### src/rtl/adder_pkg.sv
// Shared constants and configuration check for the pipelined add/subtract unit.
package adder_pkg;

    localparam int DEF_WIDTH  = 8;
    localparam int DEF_STAGES = 2;

    // Every stage must own an equal, non-empty slice of the carry chain.
    function automatic bit cfg_ok(int width, int stages);
        return (stages >= 1) && (stages <= width) && ((width % stages) == 0);
    endfunction

endpackage

### src/rtl/pipelined_adder_if.sv
// Operand/result handshake bundle for pipelined_adder.
interface pipelined_adder_if
    import adder_pkg::*;
#(
    parameter int WIDTH = DEF_WIDTH
);

    logic             in_valid;
    logic             in_ready;
    logic [WIDTH-1:0] A;
    logic [WIDTH-1:0] B;
    logic             Cin;
    logic             sub;
    logic             out_valid;
    logic             out_ready;
    logic [WIDTH-1:0] Sout;
    logic             Cout;
    logic             Ovf;

    modport master (
        output in_valid, A, B, Cin, sub, out_ready,
        input  in_ready, out_valid, Sout, Cout, Ovf
    );

    modport slave (
        input  in_valid, A, B, Cin, sub, out_ready,
        output in_ready, out_valid, Sout, Cout, Ovf
    );

endinterface

### src/rtl/adder_slice.sv
// Combinational ripple-carry add of one SLICE-bit piece of the carry chain.
module adder_slice #(
    parameter int SLICE = 4
) (
    input  logic [SLICE-1:0] a,
    input  logic [SLICE-1:0] b,
    input  logic             ci,
    output logic [SLICE-1:0] s,
    output logic             co,
    output logic             c_msb
);

    logic [SLICE:0] c;

    always_comb begin
        c    = '0;
        s    = '0;
        c[0] = ci;
        for (int i = 0; i < SLICE; i++) begin
            s[i]   = a[i] ^ b[i] ^ c[i];
            c[i+1] = (a[i] & b[i]) | (c[i] & (a[i] ^ b[i]));
        end
    end

    assign co    = c[SLICE];
    assign c_msb = c[SLICE-1];

endmodule

### src/rtl/pipelined_adder.sv
// Pipelined add/subtract: carry chain split into STAGES slices with a stall-all
// valid/ready pipeline, carry-out and signed-overflow flags.
module pipelined_adder
    import adder_pkg::*;
#(
    parameter int WIDTH  = DEF_WIDTH,
    parameter int STAGES = DEF_STAGES
) (
    input  logic              clk,
    input  logic              reset,
    pipelined_adder_if.slave  bus
);

    localparam int SL = WIDTH / STAGES;

    if (!cfg_ok(WIDTH, STAGES)) begin : g_bad_cfg
        $error("pipelined_adder: WIDTH must be a multiple of STAGES, 1 <= STAGES <= WIDTH");
    end

    logic [STAGES:0]              vld_pipe;
    // Word carrying A, with every already-added slice replaced by its sum bits.
    logic [STAGES:0][WIDTH-1:0]   w_q;
    logic [STAGES-1:0][WIDTH-1:0] b_q;
    logic [STAGES:0]              c_q;
    logic                         ovf_q;
    logic                         stall;

    logic [STAGES-1:0][SL-1:0]    sum_w;
    logic [STAGES-1:0]            co_w;
    logic [STAGES-1:0]            cm_w;

    for (genvar k = 0; k < STAGES; k++) begin : g_slice
        adder_slice #(.SLICE(SL)) u_slice (
            .a     (w_q[k][k*SL +: SL]),
            .b     (b_q[k][k*SL +: SL]),
            .ci    (c_q[k]),
            .s     (sum_w[k]),
            .co    (co_w[k]),
            .c_msb (cm_w[k])
        );
    end

    // Only the top slice's MSB carry feeds Ovf, and the last B register only
    // needs its top slice; the remaining bits are intentionally dropped.
    logic unused_bits;
    assign unused_bits = ^{cm_w, b_q[STAGES-1]};

    assign stall         = vld_pipe[STAGES] && !bus.out_ready;
    assign bus.in_ready  = !stall && !reset;
    assign bus.out_valid = vld_pipe[STAGES];
    assign bus.Sout      = w_q[STAGES];
    assign bus.Cout      = c_q[STAGES];
    assign bus.Ovf       = ovf_q;

    // The whole pipeline, bubbles included, freezes on stall.
    always_ff @(posedge clk) begin
        if (reset) begin
            vld_pipe <= '0;
            w_q      <= '0;
            b_q      <= '0;
            c_q      <= '0;
            ovf_q    <= 1'b0;
        end else if (!stall) begin
            vld_pipe <= {vld_pipe[STAGES-1:0], bus.in_valid};
            w_q[0]   <= bus.A;
            b_q[0]   <= bus.sub ? ~bus.B : bus.B;
            c_q[0]   <= bus.sub | bus.Cin;
            for (int k = 1; k <= STAGES; k++) begin
                w_q[k]                  <= w_q[k-1];
                w_q[k][(k-1)*SL +: SL]  <= sum_w[k-1];
                c_q[k]                  <= co_w[k-1];
            end
            for (int k = 1; k < STAGES; k++) begin
                b_q[k] <= b_q[k-1];
            end
            ovf_q <= co_w[STAGES-1] ^ cm_w[STAGES-1];
        end
    end

endmodule

### src/flat_wrapper.sv
// flat-port wrapper written by rule: the top's interface ports become plain ports
module pipelined_adder_flat import adder_pkg::*;
#(
    parameter int WIDTH  = DEF_WIDTH,
    parameter int STAGES = DEF_STAGES
)
  (clk, reset, bus_in_valid, bus_A, bus_B, bus_Cin, bus_sub, bus_out_ready, bus_in_ready, bus_out_valid, bus_Sout, bus_Cout, bus_Ovf);
  pipelined_adder_if #(.WIDTH(WIDTH)) bus_i ();
  input  logic clk;
  input  logic reset;
  input wire logic [$bits(bus_i.in_valid)-1:0] bus_in_valid;
  input wire logic [$bits(bus_i.A)-1:0] bus_A;
  input wire logic [$bits(bus_i.B)-1:0] bus_B;
  input wire logic [$bits(bus_i.Cin)-1:0] bus_Cin;
  input wire logic [$bits(bus_i.sub)-1:0] bus_sub;
  input wire logic [$bits(bus_i.out_ready)-1:0] bus_out_ready;
  output wire logic [$bits(bus_i.in_ready)-1:0] bus_in_ready;
  output wire logic [$bits(bus_i.out_valid)-1:0] bus_out_valid;
  output wire logic [$bits(bus_i.Sout)-1:0] bus_Sout;
  output wire logic [$bits(bus_i.Cout)-1:0] bus_Cout;
  output wire logic [$bits(bus_i.Ovf)-1:0] bus_Ovf;
  assign bus_i.in_valid = bus_in_valid;
  assign bus_i.A = bus_A;
  assign bus_i.B = bus_B;
  assign bus_i.Cin = bus_Cin;
  assign bus_i.sub = bus_sub;
  assign bus_i.out_ready = bus_out_ready;
  assign bus_in_ready = bus_i.in_ready;
  assign bus_out_valid = bus_i.out_valid;
  assign bus_Sout = bus_i.Sout;
  assign bus_Cout = bus_i.Cout;
  assign bus_Ovf = bus_i.Ovf;
  pipelined_adder #(.WIDTH(WIDTH), .STAGES(STAGES)) u_core (.clk(clk), .reset(reset), .bus(bus_i));
endmodule
### config.mk
export PLATFORM = ihp-sg13g2
export DESIGN_NAME = pipelined_adder_flat
export DESIGN_NICKNAME = d
export VERILOG_FILES = /design/src/rtl/adder_pkg.sv /design/src/rtl/pipelined_adder_if.sv /design/src/rtl/adder_slice.sv /design/src/rtl/pipelined_adder.sv /design/src/flat_wrapper.sv
export SDC_FILE = /design/constraint.sdc
export NUM_CORES = 1
export LEC_CHECK = 0
export BUFFER_PORTS_ARGS = -buffer_cell sg13g2_buf_1
export CORE_MARGIN = 20
export CORE_UTILIZATION = 35
export CTS_CLUSTER_DIAMETER = 150
export DETAILED_ROUTE_END_ITERATION = 10
export GPL_ROUTABILITY_DRIVEN = 0
export PLACE_DENSITY = 0.65
export SLEW_MARGIN = 20
export SYNTH_ARGS = -nofsm -noshare
export SYNTH_HDL_FRONTEND = slang
export SYNTH_SLANG_ARGS = --single-unit
### constraint.sdc
create_clock -name clk -period 0.9 [get_ports clk]
set_input_delay 0.18 -clock clk [delete_from_list [all_inputs] [get_ports clk]]
set_output_delay 0.18 -clock clk [all_outputs]
set_load 0.03 [all_outputs]
==> results of run 1 <==
-- cell families (layout without fill, tap and decap cells) --
group	after synthesis	after routing	share of synthesized area, %
buf+inv	26	97	5.05
flops	43	43	51.4
simple gates	126	126	25.1
xor+xnor	20	20	7.09
compound gates	48	48	11.2
other cells	1	43	0.177
-- layout make-up --
type / count / area (sq um)
Fill cell: 696 / 5870
Clock buffer: 11 / 145
Timing Repair Buffer: 79 / 724
Sequential cell: 43 / 2120
Multi-Input combinational cell: 194 / 1820
Tie cell: 43 / 312
Clock inverter: 5 / 27.2
Inverter: 2 / 10.9
-- how the worst max path moves through the flow --
| stage | startpoint | endpoint | slack [ns] | cells after the start |
|---|---|---|---|---|
| after floorplan | u_core.vld_pipe[2] | u_core.w_q[14] | -0.00005 | 5 |
| after global placement | u_core.b_q[13] | u_core.c_q[2] | -0.01 | 6 |
| after detailed placement | bus_out_ready | u_core.bus.Sout[7] | -0.04 | 6 |
| after CTS | u_core.vld_pipe[2] | bus_in_ready | -0.03 | 4 |
| after global routing | u_core.vld_pipe[2] | bus_in_ready | -0.08 | 4 |
| final | u_core.b_q[12] | u_core.bus.Ovf | -0.03 | 5 |
-- layout by cell type (no fill, tap or decap), types with 2 or more instances in the layout --
cell type  netlist  layout
dfrbpq_2         0       7
buf_8            0       6
nor2b_1          4       3
nor2_1          34      30
nand2_1         50      50
dfrbpq_1        43      36
buf_2            0       9
nor3_2           1       2
nor3_1          20      19
or3_1            4       4
nor2_2           0       4
a21oi_2          1       4
tiehi            1      43
nand3_1          5       5
buf_1           21      61
xnor2_1         11      11
and2_1           2       2
inv_1            2       7
xor2_1           9       9
o21ai_1          8       8
a21o_1           3       3
a21oi_1         35      32
buf_4            3      14
-- power groups by stage --
stage	Sequential [mW]	Clock [mW]	Combinational (mW)
final	2.79	0.844	0.404
after global routing	2.80	0.947	0.458
after CTS	2.80	0.878	0.398
after detailed placement	2.82	0	0.382
after floorplan	2.81	0	0.268
after global placement	2.82	0	0.377
-- registers in the layout (all words and copies together) (netlist names) --
name and flops:
u_core.w_q 16, u_core.bus.Ovf 1, u_core.b_q 12, u_core.bus.Sout 8, u_core.c_q 3, u_core.vld_pipe 3
-- layer usage --
metal | up-vias | global-route usage, % | part of all wire, % | routed length [um]
Metal4 | 0 | 0 | 0.74 | 49
Metal3 | 10 | 7.53 | 45 | 3020
Metal2 | 788 | 10.5 | 54 | 3590
Metal5 | - | 0 | 0 | 0
Metal1 | 1083 | - | - | -
-- metrics by stage --
step	cell area, sq um	hold slack, ns	TNS (ns)
2_1_floorplan	4410	0.270	-0.0000490
3_3_place_gp	4860	0.277	-0.0261
3_5_place_dp	4860	0.282	-0.366
4_1_cts	5120	0.0951	-0.0643
5_1_grt	5150	0.0955	-0.922
6_report	5150	0.110	-0.0537
-- critical path, stage by stage (launching register included) --
cell	delay, ns
dfrbpq_2	0.21
a21oi_2	0.08
or3_1	0.15
a21o_1	0.13
a221oi_1	0.16
a21oi_1	0.09
-- timing repair --
action	in CTS	in global routing
gates resized for setup	13	8
setup buffers	6	1
pin swaps	1	5
endpoints found under the setup margin	13	25
hold endpoints to repair	0	0
==> impl_metrics.csv, run 1 <==
group,metric,value,unit
clock_network,cts.clk_slew.worst_paths,0.05,ns
sta,clock_skew,0.00449,ns
route,drt_iter0_drc,83,
setup_path,required,1.01,ns
route,via_count,1881,
sta,setup_ws,-0.0344,ns
synthesis,netlist.area_leader.share,51.4,%
cells_and_area,final_util,46.8,%
setup_path,ff2ff_setup_slack,-0.03,ns
pwr,combinationalPowerShare,10.0,%
worst_hold_path,hp-class,"input pin to flip-flop",
synthesis,synth_cell_types,26,
synthesis,synth_seq_cells,43,
cells_and_area,area_growth,25.9,%
cells_and_area,drive_above_1_share,12.5,%
worst_hold_path,min-delay-start,"bus_A[2]",
pwr,switching_share,17.7,%
cells_and_area,nets,394,
worst_hold_path,min_path_cells,3,
clock_network,htree_levels,3,
route,drt_wl_total,6650,um
pwr,p_leak,384,nW
clock_network,cts_tree,"done",
synthesis,synthMostInstantiatedCell,"nand2_1",
clock_network,cts_buffers,9,
route,dr.pass1.iters,4,
sta,fmax,1070,MHz
clock_network,cts_hold_buffers,0,
sta,rsz0062_at_grt,"true",
placed_design,hpwl,5170,um
floorplan,fp-row-count,27,
sta,finalCritPeriodShare,104,%
floorplan,die_x,148,um
global_routing,grt_pass1_wl,11100,um
outcome,violations,"negative setup slack",
clock_network,clockBufferDepth,2,
cells_and_area,antenna_cells,0,
setup_path,startpoint_type,"flip-flop",
global_routing,antenna_found_initial,0,
outcome,status,"complete, but fails checks",
sta,setup_viol,2,
placed_design,detailedPlace.worstSlack,-0.0444,ns
sta,slew_viol_final,0,
sta,timing_hold_violations_final,0,
synthesis,synth_cells,264,
pwr,p_per_area,784,nW/um^2
clock_network,insertion_delay,0.23,ns
sta,worst_pin_slew,0.165,ns
clock_network,cts.sinks,43,
global_routing,grt_max_degree,9,
floorplan,design.die.area,22000,sq um
floorplan,dieHeight,148,um
route,drcViolationCount,0,
synthesis,synth_common_cells,"nand2_1, dfrbpq_1, a21oi_1, nor2_1, buf_1",
setup_path,crit_type,"flip-flop to flip-flop",
synthesis,postSynthAreaPerCell,15.5,sq um
pwr,p_seq_share,69.1,%
pwr,vdd_ir_drop_max,30000,uV
route,vias_per_cell,4.99,
setup_path,arrival,1.05,ns
setup_path,timing.rr.end,"u_core.bus.Ovf",
synthesis,synth_top_area_cell,"dfrbpq_1",
floorplan,fp.coreArea,11000,sq um
sta,slew-limit-headroom,93.4,%
setup_path,r2r_cells,5,
floorplan,io_pins,34,
global_routing,grt_pass1_vias,2044,
synthesis,synth_area,4100,sq um
setup_path,critPathCaptureType,"flip-flop",
floorplan,start_util,37.2,%
route,postRouteAntennaNets,0,
flow_run,maxCapViolCount,0,
synthesis,synth-seq-area-share,51.4,%
synthesis,synthFlopType,"dfrbpq_1",
route,wl_per_cell,17.6,um
worst_hold_path,whs_endpoint,"u_core.w_q[2]",
sta,period_minus_slack,0.934,ns
pwr,fin_total_pwr,4.04,mW
pwr,clock_power_share,20.9,%
placed_design,placed_cells,354,
floorplan,tap_cells,0,
sta,drv_fanout,0,
setup_path,worst-path-max-fanout,4,
synthesis,yosysWarnings,1,
pwr,power_switching,0.714,mW
placed_design,portBuffers,33,
clock_network,cts_root_buffer,"buf_4",
synthesis,synth_area_leaders,"dfrbpq_1, nand2_1, a21oi_1",
setup_path,reg2reg_from,"u_core.b_q[12]",
cells_and_area,final_cells,377,
global_routing,grt_usage,4.42,%
pwr,intPower,3.33,mW
global_routing,gr-total-overflow,0,
Power figures use the tool's default switching activity.
==> run 2, diff against run 1 <==
--- a/config.mk
+++ b/config.mk
@@ -12,6 +12,7 @@
 export DETAILED_ROUTE_END_ITERATION = 10
 export GPL_ROUTABILITY_DRIVEN = 0
 export PLACE_DENSITY = 0.65
+export SETUP_SLACK_MARGIN = 0.1
 export SLEW_MARGIN = 20
 export SYNTH_ARGS = -nofsm -noshare
 export SYNTH_HDL_FRONTEND = slang
==> impl_metrics.csv, run 2 (same netlist as run 1, synthesis figures left out) <==
group,metric,value,unit
placed_design,placed_cells,346,
floorplan,tap_cells,0,
clock_network,cts_root_buffer,"buf_4",
setup_path,timing.rr.end,"u_core.bus.Ovf",
route,dr.pass1.iters,4,
outcome,status,"complete, but fails checks",
placed_design,detailedPlace.worstSlack,-0.0182,ns
route,vias_per_cell,5.14,
sta,clock_skew,0.00856,ns
pwr,fin_total_pwr,4.16,mW
sta,fmax,1070,MHz
flow_run,maxCapViolCount,0,
cells_and_area,final_common_cell,"buf_1",
clock_network,clockBufferDepth,2,
cells_and_area,layout_common_cells,"buf_1, tiehi, nand2_1, dfrbpq_1, nor2_1",
pwr,p_leak,364,nW
cells_and_area,largest_reg_flops,16,
cells_and_area,fin_area,5780,sq um
cells_and_area,regMostFlops,"u_core.w_q",
sta,finalCritPeriodShare,104,%
route,drt_iter0_drc,117,
sta,slew-limit-headroom,92.7,%
clock_network,cts.clk_slew.worst_paths,0.05,ns
route,via_count,1991,
sta,setup_ws,-0.0366,ns
placed_design,hpwl,5310,um
global_routing,antenna_found_initial,0,
pwr,vdd_ir_drop_max,8240,uV
cells_and_area,antenna_cells,0,
route,postRouteAntennaNets,0,
cells_and_area,drive_above_1_share,28.2,%
route,drcViolationCount,0,
placed_design,dpl_cell_area,4810,sq um
sta,worst_pin_slew,0.184,ns
setup_path,crit_path_start,"u_core.b_q[12]",
floorplan,fp-row-count,27,
sta,slew_viol_final,0,
clock_network,cts_buffers,9,
floorplan,design.die.area,22000,sq um
global_routing,grt_pass1_vias,2054,
floorplan,io_pins,34,
route,wl_per_cell,19.5,um
cells_and_area,final_cells,387,
setup_path,critPathCaptureType,"flip-flop",
sta,drv_fanout,0,
setup_path,r2r_cells,5,
global_routing,grt_max_degree,9,
route,drt_wl_total,7570,um
setup_path,required,1.01,ns
setup_path,ff2ff_setup_slack,-0.04,ns
cells_and_area,final_util,52.5,%
global_routing,grt_usage,4.79,%
setup_path,reg2reg_from,"u_core.b_q[12]",
outcome,violations,"negative setup slack",
setup_path,crit_type,"flip-flop to flip-flop",
sta,fin_hold_ws,0.114,ns
setup_path,worst-path-max-fanout,3,
worst_hold_path,hp-class,"input pin to flip-flop",
setup_path,worstSetupEndpoint,"u_core.bus.Ovf",
global_routing,grt_pass1_wl,11800,um
pwr,p_per_area,720,nW/um^2
floorplan,die_x,148,um
floorplan,start_util,37.2,%
cells_and_area,nets,404,
setup_path,startpoint_type,"flip-flop",
clock_network,cts_hold_buffers,0,
sta,timing_hold_violations_final,0,
global_routing,gr-total-overflow,0,
floorplan,fp.coreArea,11000,sq um
sta,rsz0062_at_grt,"true",
sta,setup_tns,-0.0704,ns
sta,setup_viol,2,
cells_and_area,area_growth,41.2,%
placed_design,portBuffers,33,
clock_network,htree_levels,3,
clock_network,insertion_delay,0.23,ns
clock_network,cts.sinks,43,
setup_path,arrival,1.05,ns
floorplan,dieHeight,148,um
sta,period_minus_slack,0.937,ns
clock_network,cts_tree,"done",
==> run 2: changes by cell type in the layout (fill, tap and decap cells not counted), sizes merged <==
cell  delta
buf     +10
==> run 2: how the worst min path moves through the flow <==
| stage | from | end | slack, ns | cells after the start |
|---|---|---|---|---|
| after floorplan | u_core.vld_pipe[1] | u_core.vld_pipe[2] | 0.27 | 2 |
| after global placement | u_core.vld_pipe[1] | u_core.vld_pipe[2] | 0.27 | 2 |
| after detailed placement | u_core.vld_pipe[1] | u_core.vld_pipe[2] | 0.28 | 2 |
| after CTS | bus_A[2] | u_core.w_q[2] | 0.1 | 3 |
| after global routing | bus_A[7] | u_core.w_q[7] | 0.08 | 3 |
| final | bus_A[7] | u_core.w_q[7] | 0.11 | 3 |
==> run 2: critical path: stages (launching register included) <==
cell      delay, ns
dfrbpq_2       0.21
a21oi_2        0.08
or3_1          0.16
a21o_1         0.14
or4_1          0.17
a21oi_1        0.06
==> run 2: final cells by class <==
class	count	area [sq um]
multi-input combinational	194	2030
sequential	43	2120
inverter	2	10.9
clock inverter	5	27.2
clock buffer	11	145
fill	637	5240
timing repair buffer	89	1130
tie	43	312
==> run 2: layer usage <==
metal	vias up	routed length (um)	global-route usage, %
Metal5	-	0	0
Metal4	0	120	0
Metal3	22	3080	7.14
Metal2	868	4360	12.7
Metal1	1101	-	-
==> run 2: repair_timing <==
item                                    in CTS  in global routing
endpoints found under the setup margin      37                 53
setup buffers                               15                 10
resized for setup                           31                 65
pin swaps                                    8                 29
==> run 2: power breakdown <==
group / switching, mW / total, mW / internal (mW)
Combinational: 0.253 / 0.487 / 0.234
Sequential: 0.0655 / 2.80 / 2.74
Clock: 0.461 / 0.871 / 0.409
==> run 3, diff against run 2 <==
--- a/config.mk
+++ b/config.mk
@@ -6,14 +6,17 @@
 export NUM_CORES = 1
 export LEC_CHECK = 0
 export BUFFER_PORTS_ARGS = -buffer_cell sg13g2_buf_1
+export CELL_PAD_IN_SITES_DETAIL_PLACEMENT = 1
+export CELL_PAD_IN_SITES_GLOBAL_PLACEMENT = 1
 export CORE_MARGIN = 20
-export CORE_UTILIZATION = 35
+export CORE_UTILIZATION = 41
 export CTS_CLUSTER_DIAMETER = 150
 export DETAILED_ROUTE_END_ITERATION = 10
 export GPL_ROUTABILITY_DRIVEN = 0
-export PLACE_DENSITY = 0.65
+export PLACE_DENSITY = 0.87
 export SETUP_SLACK_MARGIN = 0.1
 export SLEW_MARGIN = 20
 export SYNTH_ARGS = -nofsm -noshare
 export SYNTH_HDL_FRONTEND = slang
 export SYNTH_SLANG_ARGS = --single-unit
+export TNS_END_PERCENT = 10
==> impl_metrics.csv, run 3 (same netlist as run 1, synthesis figures left out) <==
group,metric,value,unit
setup_path,r2r_cells,5,
cells_and_area,final_common_cell,"buf_1",
setup_path,ff2ff_setup_slack,-0.08,ns
route,drt_iter0_drc,91,
global_routing,gr-total-overflow,0,
setup_path,worst-path-max-fanout,3,
placed_design,hpwl,6230,um
cells_and_area,final_util,56.6,%
route,drt_wl_total,8230,um
sta,period_minus_slack,0.981,ns
cells_and_area,area_growth,29.9,%
setup_path,reg2reg_from,"u_core.b_q[12]",
pwr,clock_power_share,20.4,%
setup_path,startpoint_type,"flip-flop",
floorplan,design.die.area,19600,sq um
global_routing,metal3_usage,8.31,%
global_routing,antenna_found_initial,0,
setup_path,timing.rr.end,"u_core.bus.Ovf",
cells_and_area,drive_above_1_share,19.9,%
sta,setup_ws,-0.0807,ns
sta,timing_hold_violations_final,0,
setup_path,slowest_stage,"dfrbpq_2",
pwr,p_leak,241,nW
clock_network,cts.sinks,43,
cells_and_area,regMostFlops,"u_core.w_q",
cells_and_area,largest_reg_flops,16,
floorplan,dieHeight,140,um
floorplan,io_pins,34,
floorplan,tap_cells,0,
setup_path,critPathCaptureType,"flip-flop",
pwr,intPower,3.32,mW
clock_network,clockBufferDepth,2,
floorplan,fp.coreArea,9390,sq um
outcome,violations,"negative setup slack",
worst_hold_path,hp-class,"input pin to flip-flop",
clock_network,cts_tree,"done",
setup_path,required,1.00,ns
pwr,p_seq_share,68.7,%
route,via_count,2000,
global_routing,grt.metal4_usage,0,%
clock_network,htree_levels,3,
sta,finalCritPeriodShare,109,%
route,vias_per_cell,5.39,
clock_network,cts_buffers,9,
pwr,power_switching,0.758,mW
placed_design,portBuffers,33,
cells_and_area,layout_common_cells,"buf_1, tiehi, nand2_1, dfrbpq_1, nor2_1",
global_routing,grt.busiest_layer,"Metal2",
pwr,vdd_ir_drop_max,4870,uV
cells_and_area,fillers,670,
floorplan,die_x,140,um
global_routing,grt_usage,6.01,%
route,wl_per_cell,22.2,um
sta,rsz0062_at_grt,"true",
clock_network,cts_root_buffer,"buf_4",
global_routing,grt_pass1_wl,13200,um
pwr,p_per_area,766,nW/um^2
setup_path,crit_path_frequent_cell,"a21oi_2",
cells_and_area,antenna_cells,0,
setup_path,arrival,1.08,ns
setup_path,cp_cell_sequence,"a21oi_2 -> or3_1 -> a21o_1 -> a221oi_1 -> a21oi_2",
worst_hold_path,min-delay-start,"bus_A[5]",
route,dr.pass1.iters,4,
setup_path,crit_path_max_incr_delay,0.21,ns
sta,slew-limit-headroom,92.9,%
worst_hold_path,min_path_cells,3,
global_routing,grt_pass1_vias,2154,
pwr,switching_share,18.6,%
global_routing,grt_max_degree,9,
route,postRouteAntennaNets,0,
sta,slew_viol_final,0,
route,drcViolationCount,0,
clock_network,insertion_delay,0.23,ns
outcome,status,"complete, but fails checks",
sta,setup_viol,4,
floorplan,fp-row-count,25,
worst_hold_path,whs_endpoint,"u_core.w_q[5]",
floorplan,start_util,43.6,%
clock_network,cts.clk_slew.worst_paths,0.05,ns
sta,fmax,1020,MHz
sta,clock_skew,0.0100,ns
global_routing,grt_use_metal2,16.8,%
cells_and_area,nets,390,
setup_path,crit_type,"flip-flop to flip-flop",
sta,worst_pin_slew,0.179,ns
pwr,combinationalPowerShare,10.9,%
flow_run,maxCapViolCount,0,
sta,drv_fanout,0,
placed_design,detailedPlace.worstSlack,-0.0342,ns
## run 3: cell types whose count changed in the layout (fill, tap and decap cells not counted), sizes merged
cell,previous run,this run
buf,100,84
## run 3: worst max-delay path by stage
stage | startpoint | endpoint
floorplan | u_core.b_q[12] | u_core.bus.Ovf
global placement | u_core.b_q[12] | u_core.bus.Ovf
detailed placement | u_core.b_q[12] | u_core.bus.Ovf
CTS | u_core.b_q[12] | u_core.bus.Ovf
global route | u_core.b_q[12] | u_core.bus.Ovf
finish | u_core.b_q[12] | u_core.bus.Ovf
## run 3: timing repair
action	4_1_cts	5_1_grt
pin swaps	2	15
resized for setup	16	34
setup endpoints to repair	36	48
hold buffers	0	0
hold endpoints to repair	0	0
setup buffers	3	3
## run 3: layout make-up
cell class	instances	area [sq um]	share of cell area, %
clock buffers	9	131	2.46
tie cells	43	312	5.87
inverters	2	10.9	0.205
repair buffers	75	809	15.2
clock inverters	5	27.2	0.512
multi-input cells	194	1910	35.8
flip-flops and latches	43	2120	39.9
## run 3: power by group through the flow
stage / Combinational (mW) / Sequential (mW) / Clock (mW)
floorplan: 0.269 / 2.81 / 0
global placement: 0.374 / 2.82 / 0
detailed placement: 0.390 / 2.82 / 0
CTS: 0.410 / 2.79 / 0.851
global route: 0.497 / 2.81 / 0.936
finish: 0.444 / 2.80 / 0.832
## run 3: worst max-delay path, delay by kind of cell (launching register included)
kind            cells  cell delay (ns)
compound gates      4             0.49
flops               1             0.21
simple gates        1             0.16
## run 3: stage by stage
step / hold WS, ns / total power, mW / std cells / TNS (ns) / area (sq um)
final: 0.123 / 4.08 / 371 / -0.230 / 5320
after floorplan: 0.270 / 3.08 / 306 / 0 / 4430
after global placement: 0.276 / 3.19 / 351 / 0 / 4840
after global routing: 0.102 / 4.24 / 371 / -0.586 / 5320
after CTS: 0.113 / 4.05 / 368 / -0.262 / 5110
after detailed placement: 0.288 / 3.21 / 351 / -0.115 / 4840
## run 3: layer usage
layer	part of all wire, %	routed length (um)	up-vias
Metal4	2.6	217	4
Metal2	59	4880	878
Metal3	38	3100	47
Metal1	-	-	1071
Metal5	0.41	34	-
